File: src/rtl/booth_mult4_if.sv
// Operand/result bundle between the arithmetic unit's operand registers,
// the Booth multiplier, and the result bus.
interface booth_mult4_if;
    logic       Start;
    logic [3:0] Mcand;
    logic [3:0] Mplier;
    logic [7:0] Product;
    logic       Busy;
    logic       Done;

    // Requester side: issues operands, observes the result.
    modport master (
        output Start, Mcand, Mplier,
        input  Product, Busy, Done
    );

    // Multiplier side: accepts operands, returns the result.
    modport slave (
        input  Start, Mcand, Mplier,
        output Product, Busy, Done
    );
endinterface

File: src/rtl/booth_mult4.sv
// Sequential signed 4x4 radix-2 Booth multiplier. Each multiply takes one
// iteration per clock for four clocks, using a 4-bit adder-subtractor stage,
// and returns an 8-bit two's-complement product.
module booth_mult4 (
    input  logic          clk,
    input  logic          rst,
    booth_mult4_if.slave  bus
);

    typedef enum logic [1:0] {
        IDLE = 2'd0,
        CALC = 2'd1,
        DONE = 2'd2
    } state_t;

    state_t     state;
    state_t     state_next;

    logic [3:0] acc;
    logic [3:0] q;
    logic       qm1;
    logic [3:0] m;
    logic [2:0] cnt;
    logic [7:0] product;

    // Adder-subtractor stage and Booth step signals.
    logic       mode;
    logic [3:0] b_x;
    logic [3:0] y;
    logic       ovrflw;
    logic [3:0] sum;
    logic       s;
    logic [3:0] acc_next;
    logic [3:0] q_next;

    // Ripple adder-subtractor (A=acc, B=m), then pick the Booth step result.
    always_comb begin
        // NOTE: every combinational output gets a default first so no path leaves it unassigned (no latch).
        mode   = q[0];                      // {Q0,Qm1}=10 subtracts, 01 adds
        b_x    = m ^ {4{mode}};
        y      = acc + b_x + {3'b000, mode};
        ovrflw = (acc[3] == b_x[3]) && (y[3] != acc[3]);
        sum    = acc;
        s      = acc[3];
        if (q[0] ^ qm1) begin
            sum = y;
            // The true sign survives a 4-bit overflow (e.g. 0 - (-8)).
            s   = y[3] ^ ovrflw;
        end
        acc_next = {s, sum[3:1]};
        q_next   = {sum[0], q[3:1]};
    end

    // State register.
    always_ff @(posedge clk or posedge rst) begin
        // NOTE: sequential state uses non-blocking assignments so all registers update together at the edge.
        if (rst) begin
            state <= IDLE;
        end else begin
            state <= state_next;
        end
    end

    // Next-state decode: accept in IDLE, four iterations, one DONE cycle.
    always_comb begin
        state_next = state;
        case (state)
            IDLE:    if (bus.Start) state_next = CALC;
            CALC:    if (cnt == 3'd3) state_next = DONE;
            DONE:    state_next = IDLE;
            default: state_next = IDLE;
        endcase
    end

    // Datapath: latch operands on accept, iterate in CALC, load the product on the last step.
    always_ff @(posedge clk or posedge rst) begin
        // NOTE: only a handful of flops here, so all of them are reset; an abort leaves no stale state.
        if (rst) begin
            acc     <= 4'h0;
            q       <= 4'h0;
            qm1     <= 1'b0;
            m       <= 4'h0;
            cnt     <= 3'd0;
            product <= 8'h00;
        end else begin
            case (state)
                IDLE: begin
                    if (bus.Start) begin
                        acc <= 4'h0;
                        q   <= bus.Mplier;
                        qm1 <= 1'b0;
                        m   <= bus.Mcand;
                        cnt <= 3'd0;
                    end
                end
                CALC: begin
                    acc <= acc_next;
                    q   <= q_next;
                    qm1 <= q[0];
                    cnt <= cnt + 3'd1;
                    if (cnt == 3'd3) begin
                        product <= {acc_next, q_next};
                    end
                end
                default: ;
            endcase
        end
    end

    // Status flags decode the state register only.
    assign bus.Busy    = (state == CALC);
    assign bus.Done    = (state == DONE);
    assign bus.Product = product;

endmodule
File: src/flat_wrapper.sv
// flat-port wrapper written by rule: the top's interface ports become plain ports
module booth_mult4_flat 
  (clk, rst, bus_Start, bus_Mcand, bus_Mplier, bus_Product, bus_Busy, bus_Done);
  booth_mult4_if bus_i ();
  input  logic clk;
  input  logic rst;
  input wire logic [$bits(bus_i.Start)-1:0] bus_Start;
  input wire logic [$bits(bus_i.Mcand)-1:0] bus_Mcand;
  input wire logic [$bits(bus_i.Mplier)-1:0] bus_Mplier;
  output wire logic [$bits(bus_i.Product)-1:0] bus_Product;
  output wire logic [$bits(bus_i.Busy)-1:0] bus_Busy;
  output wire logic [$bits(bus_i.Done)-1:0] bus_Done;
  assign bus_i.Start = bus_Start;
  assign bus_i.Mcand = bus_Mcand;
  assign bus_i.Mplier = bus_Mplier;
  assign bus_Product = bus_i.Product;
  assign bus_Busy = bus_i.Busy;
  assign bus_Done = bus_i.Done;
  booth_mult4 u_core (.clk(clk), .rst(rst), .bus(bus_i));
endmodule
File: config.mk
export PLATFORM = asap7
export DESIGN_NAME = booth_mult4_flat
export DESIGN_NICKNAME = d
export VERILOG_FILES = /design/src/rtl/booth_mult4_if.sv /design/src/rtl/booth_mult4.sv /design/src/flat_wrapper.sv
export SDC_FILE = /design/constraint.sdc
export NUM_CORES = 1
export LEC_CHECK = 0
export BUFFER_PORTS_ARGS = -buffer_cell BUFx2_ASAP7_75t_R
export CAP_MARGIN = 10
export CORE_MARGIN = 3
export CORE_UTILIZATION = 52
export CORNER = BC
export CTS_CLUSTER_SIZE = 30
export DETAILED_ROUTE_END_ITERATION = 7
export MAX_ROUTING_LAYER = M5
export PLACE_DENSITY = 0.77
export SYNTH_ARGS = -nofsm -noshare
export SYNTH_HDL_FRONTEND = slang
export SYNTH_SLANG_ARGS = --single-unit
File: constraint.sdc
# times in ps, capacitances in fF
create_clock -name clk -period 210 [get_ports clk]
set_input_delay 10.5 -clock clk [delete_from_list [all_inputs] [get_ports clk]]
set_output_delay 10.5 -clock clk [all_outputs]
set_load 10 [all_outputs]
==> results of run 1 <==
## logic make-up after synthesis
group,share of synthesized area [%]
flops,42.4
compound gates,24.1
simple gates,17.9
other cells,0.188
buf+inv,8.33
fa+ha+maj,0.877
xor+xnor,6.27
## power by group through the flow
| stage | clock, W | sequential [W] | combinational (W) |
|---|---|---|---|
| global route | 0.000104 | 0.000420 | 0.00112 |
| detailed placement | 0 | 0.000421 | 0.00106 |
| global placement | 0 | 0.000419 | 0.00104 |
| CTS | 0.0000986 | 0.000414 | 0.00107 |
| finish | 0.0000974 | 0.000413 | 0.00108 |
| floorplan | 0 | 0.000410 | 0.000945 |
## state kept, by name, summed over array words and instances, names as in the netlist
register / count
u_core.state: 2
u_core.acc: 4
u_core.q: 4
u_core.qm1: 1
u_core.cnt: 3
u_core.bus.Product: 8
u_core.m: 4
## cell type report
| type | count | area [um2] | area share [%] |
|---|---|---|---|
| multi-input combinational | 105 | 11.5 | 40.3 |
| timing repair buffer | 40 | 3.05 | 10.7 |
| sequential | 26 | 9.86 | 34.6 |
| inverter | 26 | 1.24 | 4.35 |
| clock buffer | 4 | 0.394 | 1.38 |
| tie | 26 | 1.14 | 3.99 |
| tap | 46 | 1.34 | 4.71 |
## synth_stat cells (all sizes together), types with 2 or more instances
| cell | n |
|---|---|
| AND2 | 8 |
| AOI21 | 5 |
| AO221 | 2 |
| NAND2 | 13 |
| AO22 | 2 |
| XNOR2 | 5 |
| INV | 26 |
| DFFASRHQN | 26 |
| OR4 | 2 |
| AOI211 | 2 |
| OA211 | 4 |
| XOR2 | 4 |
| NOR2 | 6 |
| OR3 | 3 |
| AND3 | 11 |
| AO32 | 4 |
| OA21 | 14 |
| AO21 | 12 |
| BUF | 7 |
## worst max-delay path by stage
stage / slack, ps / cells past startpoint / startpoint / endpoint
5_1_grt: -6 / 7 / u_core.q[0] / u_core.bus.Product[5]
2_1_floorplan: -12 / 9 / u_core.q[0] / u_core.acc[1]
4_1_cts: -0.7 / 8 / u_core.m[0] / u_core.acc[1]
3_5_place_dp: -0.3 / 8 / u_core.m[0] / u_core.acc[1]
6_report: -0.8 / 7 / u_core.q[0] / u_core.bus.Product[5]
3_3_place_gp: 2 / 8 / u_core.m[0] / u_core.acc[1]
## routing by layer
| layer | part of all wire (%) | up-vias |
|---|---|---|
| M4 | 9.0 | 13 |
| M7 | 0 | - |
| M5 | 3.3 | 0 |
| M2 | 38 | 932 |
| M1 | - | 649 |
| M3 | 49 | 90 |
| M6 | 0 | 0 |
## critical path: cells and delay by family, from the launching register on
kind / cells / cell delay [ps]
AOI/OAI and AO/OA: 2 / 21
xor gates and xnor gates: 3 / 86
adders and majority gates: 1 / 19
DFF: 1 / 54
and+or+nand+nor: 1 / 18
## repair_timing
item	CTS	global route
setup endpoints to repair	2	3
pin swaps	0	3
setup buffers	1	0
hold buffers	11	0
gates resized for setup	0	1
endpoints found under the hold margin	7	0
## through the flow
step	setup TNS [ps]	instances	power, W	area, um2	setup WS, ps
finish	-0.784	273	0.00159	28.5	-0.784
global route	-11.4	273	0.00164	28.5	-5.96
CTS	-0.683	273	0.00159	28.4	-0.683
detailed placement	-0.338	257	0.00148	27.2	-0.338
global placement	0	257	0.00146	27.2	2.32
floorplan	-21.0	190	0.00135	24.4	-11.8
==> impl_metrics.ini, run 1 <==
[status]
status = finished, violations left
violations = setup timing

[power_and_ir_drop]
p_per_area_nw_per_um2 = 55700
p_clk_share_pct = 6.1
p_leak_nw = 14.0
p_sw_share_pct = 44.9
ir_worst_vdd_mv = 14.2
power_frac_comb_pct = 67.8
p_seq_share_pct = 26.0
p_int_w = 0.000875
power_switching_w = 0.000713

[timing]
max_freq_mhz = 4740
fin_crit_sh_pct = 100
setup_viol = 1
maxSlewViolCount = 0
fin_skew_ps = 4.07
rsz0062_at_grt = yes
hold_slack_ps = 4.97
fin_crit_ps = 211
hold_viol = 0
relSlewSlack_pct = 50.8
max_slew.worst_pin.slew_ps = 157
fin_ws_ps = -0.784

[finish]
final_common_cell = BUFx2
layout-drive-gt1-share_pct = 37.9
diodes = 0
post-route-util_pct = 69.1
fillers = 215
finalNetCount = 240
area_growth_pct = 22.5
final_cell_mix = BUFx2, DFFASRHQNx1, TIEHIx1

[synth]
synth_ff_type = DFFASRHQNx1
yosysUniqueCellTypes = 35
async_flop_share_pct = 100
yosysWarnings = 1
syn_area_um2 = 23.3
synth_top_area_cell = DFFASRHQNx1
synthTopCellsByArea = DFFASRHQNx1, OA21x2, NAND2x1, AO21x1, AND3x1
synth_top_area_share_pct = 42.4
synthCells = 165
yosysSeqAreaShare_pct = 42.4
synth-seq-cells = 26
avgSynthCellArea_um2 = 0.141

[global_routing]
use_m4_pct = 1.20
grtUsagem2_pct = 7.49
top_usage_layer = M2
grt_pass1_wl_um = 748
grt_max_degree = 27
grtUsageTotal_pct = 4.46
grt_use_m3_pct = 6.84
overflow = 0
grt_pass1_vias = 1554

[clock_tree]
root_buffer = BUFx2
clock_sinks = 26
cts_buffers = 3
cts_buffer_depth = 2
cts_tree = done
htreeDepth = 1
clock_latency_ps = 38
clk_pin_slew_worst_paths_ps = 32

[drt]
wire_per_inst_um = 1.66
routed-wl-m4_um = 41
firstDrtPassIters = 3
via_per_inst = 6.17
drtIter0Drc = 40
final_antenna_net_count = 0
wl_m3_um = 224
m2_length_um = 173
wl_um = 454
via_count = 1684
drc = 0

[worst_setup_path]
r2r-start = u_core.q[0]
critPathKind = reg -> reg
crit_path_top_delay_cell = DFFASRHQNx1
cp.arrival_ps = 235
slowest_delay_ps = 54
reg2reg_to = u_core.bus.Product[5]
reg2reg_depth = 7
cp-start-kind = register
r2r_setup_slack_ps = -0.8
crit_chain = XOR2x2, FAx1, XOR2x2, AND3x1, AO21x1, XNOR2x2, AOI21x1
worst_path_most_repeated_cell = XOR2x2
critPathCaptureType = register
worst_ep_required_time_ps = 234
critical_path.max_fanout = 3

[floorplanning]
die_w_um = 12.7
die_y_um = 12.7
io_pins = 21
rows = 23
core_area_um2 = 41.2
start_util_pct = 56.4
die-area_um2 = 161

[placed_design]
hpwl_um = 361
gp_congestion = 0.542
portBuffers = 20

[min_path]
holdPathEnd = u_core.acc[1]
worstHoldPathType = in -> reg
hold_path.startpoint = bus_Start
hold_depth = 4

[run]
cap_violations = 0
Power figures use the tool's default switching activity.
==> run 2, diff against run 1 <==
CORE_MARGIN = 1.2   (was 3)
==> run 2 against run 1 <==
Effect of this change:
- the flow still finishes with violations (setup timing)
- highest routed layer unchanged
- sequential share of layout area about the same
- clock power down 25%
- first-iteration DRC count down 25%
- setup slack worse by 2.2 ps
- global-route usage up 4.2 points
- core utilization down 2.9 points
- cell count up 0.73%
- routed wire length down 9.0%
==> impl_metrics.ini, run 2 (synthesized netlist as in run 1, its figures left out) <==
[status]
status = finished, violations left
violations = setup timing

[min_path]
worstHoldPathType = in -> reg
hold_path.startpoint = bus_Mplier[3]

[global_routing]
grt_use_m3_pct = 13.5
grt_max_degree = 27
grtUsagem2_pct = 14.3
grtUsageTotal_pct = 8.65
use_m4_pct = 1.85
overflow = 0
grt_pass1_wl_um = 689
grt_pass1_vias = 1566
top_usage_layer = M2

[timing]
maxSlewViolCount = 0
hold_slack_ps = 6.07
fin_ws_ps = -2.98
max_freq_mhz = 4700
setup_viol = 2
max_slew.worst_pin.slew_ps = 158
relSlewSlack_pct = 50.5
fin_crit_ps = 213
fin_skew_ps = 3.54
fin_crit_sh_pct = 101
rsz0062_at_grt = yes
hold_viol = 0

[worst_setup_path]
reg2reg_to = u_core.acc[1]
r2r_setup_slack_ps = -3
worst_ep_required_time_ps = 232
critical_path_buf_inv_count = 0
path_delay_family = XOR/XNOR gates
r2r-start = u_core.q[0]
startpoint = u_core.q[0]
crit_cells = 8
cp-start-kind = register
critical_path.max_fanout = 3
critPathCapture = u_core.acc[1]
cp.arrival_ps = 235
crit_path_top_delay_cell = DFFASRHQNx1
slowest_delay_ps = 53
critPathCaptureType = register
reg2reg_depth = 8
critPathKind = reg -> reg
crit_chain = NAND2x1, OA21x2, FAx1, XOR2x2, AND3x1, AO21x1, XNOR2x2, OAI22x1

[floorplanning]
start_util_pct = 54.1
io_pins = 21
core_area_um2 = 43.0
die-area_um2 = 82.6
die_w_um = 9.09
rows = 24
die_y_um = 9.09

[finish]
post-route-util_pct = 66.2
layout-drive-gt1-share_pct = 38.3
finalNetCount = 241
final_cell_mix = BUFx2, DFFASRHQNx1, TIEHIx1
largest_register_ffs = 8
area_growth_pct = 22.4
final_common_cell = BUFx2
fillers = 231
diodes = 0

[power_and_ir_drop]
p_seq_share_pct = 26.5
p_clk_share_pct = 4.7
power_switching_w = 0.000708
p_leak_nw = 14.0
p_per_area_nw_per_um2 = 55000
ir_worst_vdd_mv = 10.2
p_int_w = 0.000858
p_sw_share_pct = 45.2
power_frac_comb_pct = 68.8

[clock_tree]
clock_sinks = 26
root_buffer = BUFx2
cts_tree = done
cts_buffers = 3
clk_pin_slew_worst_paths_ps = 31
htreeDepth = 1
cts_buffer_depth = 2
clock_latency_ps = 36

[placed_design]
gp_congestion = 0.559
portBuffers = 20
hpwl_um = 319

[drt]
wire_per_inst_um = 1.50
firstDrtPassIters = 2
drtIter0Drc = 30
drc = 0
final_antenna_net_count = 0
via_per_inst = 6.07
via_count = 1669
wl_um = 413

[run]
cap_violations = 0
run 2: cell count changes in the layout (fill, tap and decap cells not counted):
cell	previous run	this run
BUFx3	9	10
INVx1	22	21
BUFx8	1	0
INVx2	2	3
run 2: final cells by class:
type                       count  area [um2]  area share (%)
inverter                      26        1.25            4.40
tie                           26        1.14            3.99
timing repair buffer          41        3.13            11.0
sequential                    26        9.86            34.6
clock buffer                   3       0.219           0.768
tap                           48        1.40            4.91
multi-input combinational    105        11.5            40.3
run 2: timing repair:
action	CTS	global route
endpoints found under the hold margin	7	0
gates resized for setup	0	2
cloned	0	0
setup endpoints to repair	2	5
setup buffers	2	0
hold buffers	11	0
run 2: through the flow:
step	instance area (um2)	total power, W	instances	setup TNS (ps)	setup WS, ps
3_3_place_gp	27.2	0.00146	259	0	2.26
4_1_cts	28.4	0.00156	275	-1.71	-1.71
5_1_grt	28.5	0.00162	275	-15.6	-8.75
2_1_floorplan	24.4	0.00135	190	-21.0	-11.8
6_report	28.5	0.00157	275	-3.75	-2.98
3_5_place_dp	27.2	0.00148	259	-1.27	-1.27
run 2: worst reg2reg max path, stage by stage (launching register included):
cell and delay (ps):
DFFASRHQNx1 53, NAND2x1 12, OA21x2 20, FAx1 16, XOR2x2 29, AND3x1 18, AO21x1 13, XNOR2x2 28
OAI22x1 11
run 2: worst min path at each step:
stage | endpoint | slack (ps) | depth (start not counted)
2_1_floorplan | u_core.m[1] | 15 | 1
3_3_place_gp | u_core.m[3] | 27 | 2
3_5_place_dp | u_core.m[2] | 27 | 2
4_1_cts | u_core.q[3] | 6 | 4
5_1_grt | u_core.q[3] | 5 | 4
6_report | u_core.q[3] | 6 | 4
run 2: layer usage:
metal,wire length (um),share of wire [%]
M7,0,0
M6,0,0
M5,17,4.1
M4,45,11
M3,207,50
M2,142,34
run 2: power groups by stage:
stage / combinational (W) / sequential (W) / clock [W]
final: 0.00108 / 0.000416 / 0.0000728
after detailed placement: 0.00105 / 0.000424 / 0
after global routing: 0.00112 / 0.000423 / 0.0000806
after CTS: 0.00107 / 0.000415 / 0.0000743
after global placement: 0.00104 / 0.000422 / 0
after floorplan: 0.000945 / 0.000410 / 0
==> run 3, diff against run 2 <==
CAP_MARGIN = 20   (was 10)
PLACE_DENSITY = 0.87   (was 0.77)
==> run 3 against run 2 <==
Effect of this change:
- maximum frequency rose by 0.24%
- sequential power fell by 1%
- non-clock buffer count rose by 2
- the flow still finishes with violations (setup timing)
==> impl_metrics.ini, run 3 (synthesized netlist as in run 1, its figures left out) <==
[status]
status = finished, violations left
violations = setup timing

[timing]
relSlewSlack_pct = 50.0
hold_slack_ps = 4.75
max_freq_mhz = 4710
hold_viol = 0
rsz0062_at_grt = yes
fin_crit_sh_pct = 101
fin_crit_ps = 212
max_slew.worst_pin.slew_ps = 160
fin_skew_ps = 3.90
fin_ws_ps = -2.47
setup_viol = 2
maxSlewViolCount = 0

[min_path]
holdPathEnd = u_core.q[3]
hold_path.startpoint = bus_Mplier[3]
hold_depth = 4
worstHoldPathType = in -> reg

[clock_tree]
clock_latency_ps = 38
clk_pin_slew_worst_paths_ps = 33
cts_tree = done
htreeDepth = 1
cts_buffers = 3
cts_buffer_depth = 2
clock_sinks = 26
root_buffer = BUFx2

[power_and_ir_drop]
ir_worst_vdd_mv = 10.2
total_power_w = 0.00161
p_leak_nw = 14.3
p_per_area_nw_per_um2 = 55900

[placed_design]
gp_congestion = 0.546
hpwl_um = 320
portBuffers = 20

[drt]
wl_um = 418
drc = 0
drtIter0Drc = 57
wl_m3_um = 219
via_per_inst = 5.97
final_antenna_net_count = 0
firstDrtPassIters = 3
via_count = 1661
routed-wl-m4_um = 39
wire_per_inst_um = 1.50
m2_length_um = 148

[floorplanning]
io_pins = 21
die_y_um = 9.09
rows = 24
die-area_um2 = 82.6
start_util_pct = 54.1
core_area_um2 = 43.0
die_w_um = 9.09

[finish]
finalNetCount = 243
final_cell_mix = BUFx2, DFFASRHQNx1, TIEHIx1
post-route-util_pct = 67.0
largest_register_ffs = 8
diodes = 0
layout-drive-gt1-share_pct = 38.7
area_growth_pct = 23.9
final_common_cell = BUFx2

[worst_setup_path]
critical_path.max_fanout = 3
critPathKind = reg -> reg
r2r-start = u_core.q[0]
reg2reg_depth = 7
cp-start-kind = register
cp.arrival_ps = 238
reg2reg_to = u_core.acc[1]
r2r_setup_slack_ps = -2
critPathCaptureType = register
worst_ep_required_time_ps = 236

[global_routing]
overflow = 0
grt_pass1_vias = 1594
grt_max_degree = 27
grtUsageTotal_pct = 8.77
grt_pass1_wl_um = 695

[run]
cap_violations = 0
[run 3: cell types whose count changed in the layout (fill, tap and decap cells not counted), sizes merged]
cell  change
BUF       +3
[run 3: worst max-delay path by stage]
stage,from,end,slack [ps]
after global placement,u_core.q[0],u_core.acc[1],4
after global routing,u_core.q[0],u_core.acc[1],-8
after floorplan,u_core.q[0],u_core.acc[1],-12
after CTS,u_core.q[0],u_core.acc[1],-2
after detailed placement,u_core.q[0],u_core.acc[1],-0.8
final,u_core.q[0],u_core.acc[1],-2
[run 3: worst max-delay path, cell delays in order (launching register included)]
cell         delay, ps
DFFASRHQNx1         54
XOR2x2              27
FAx1                20
XOR2x2              31
AND3x1              18
AO21x1              13
XNOR2x2             27
OAI22x1             11
[run 3: power by group]
group	switching [W]	internal (W)	leakage, nW
combinational	0.000574	0.000528	11.0
clock	0.0000578	0.0000411	0.283
sequential	0.0000840	0.000327	3.06
total	0.000715	0.000896	14.3
[run 3: final cells by class]
type | instances | area [um2]
clock buffers | 4 | 0.394
fillers | 244 | 14.2
inverters | 26 | 1.24
multi-input cells | 105 | 11.5
flip-flops and latches | 26 | 9.86
well taps | 48 | 1.40
tie cells | 26 | 1.14
repair buffers | 43 | 3.31
[run 3: per-stage QoR]
stage               worst slack [ps]  instance area (um2)  std cells  setup TNS (ps)
global route                   -8.43                 28.8        278           -15.8
floorplan                      -11.8                 24.4        190           -21.0
CTS                            -1.86                 28.8        278           -2.60
finish                         -2.47                 28.8        278           -4.16
detailed placement            -0.843                 27.4        261          -0.843
global placement                3.75                 27.4        261               0
[run 3: timing repair]
action,CTS,global route
setup buffers,2,0
pin swaps,3,0
hold buffers,11,0
endpoints found under the setup margin,2,3
endpoints found under the hold margin,7,0
gates resized for setup,0,1
[run 3: layer usage]
layer | up-vias | GRT usage [%] | share of wire [%]
M2 | 913 | 14.4 | 35
M7 | - | - | 0
M6 | 0 | - | 0
M3 | 83 | 14.1 | 52
M5 | 0 | 2.52 | 2.6
M4 | 10 | 1.59 | 9.3
M1 | 655 | - | -
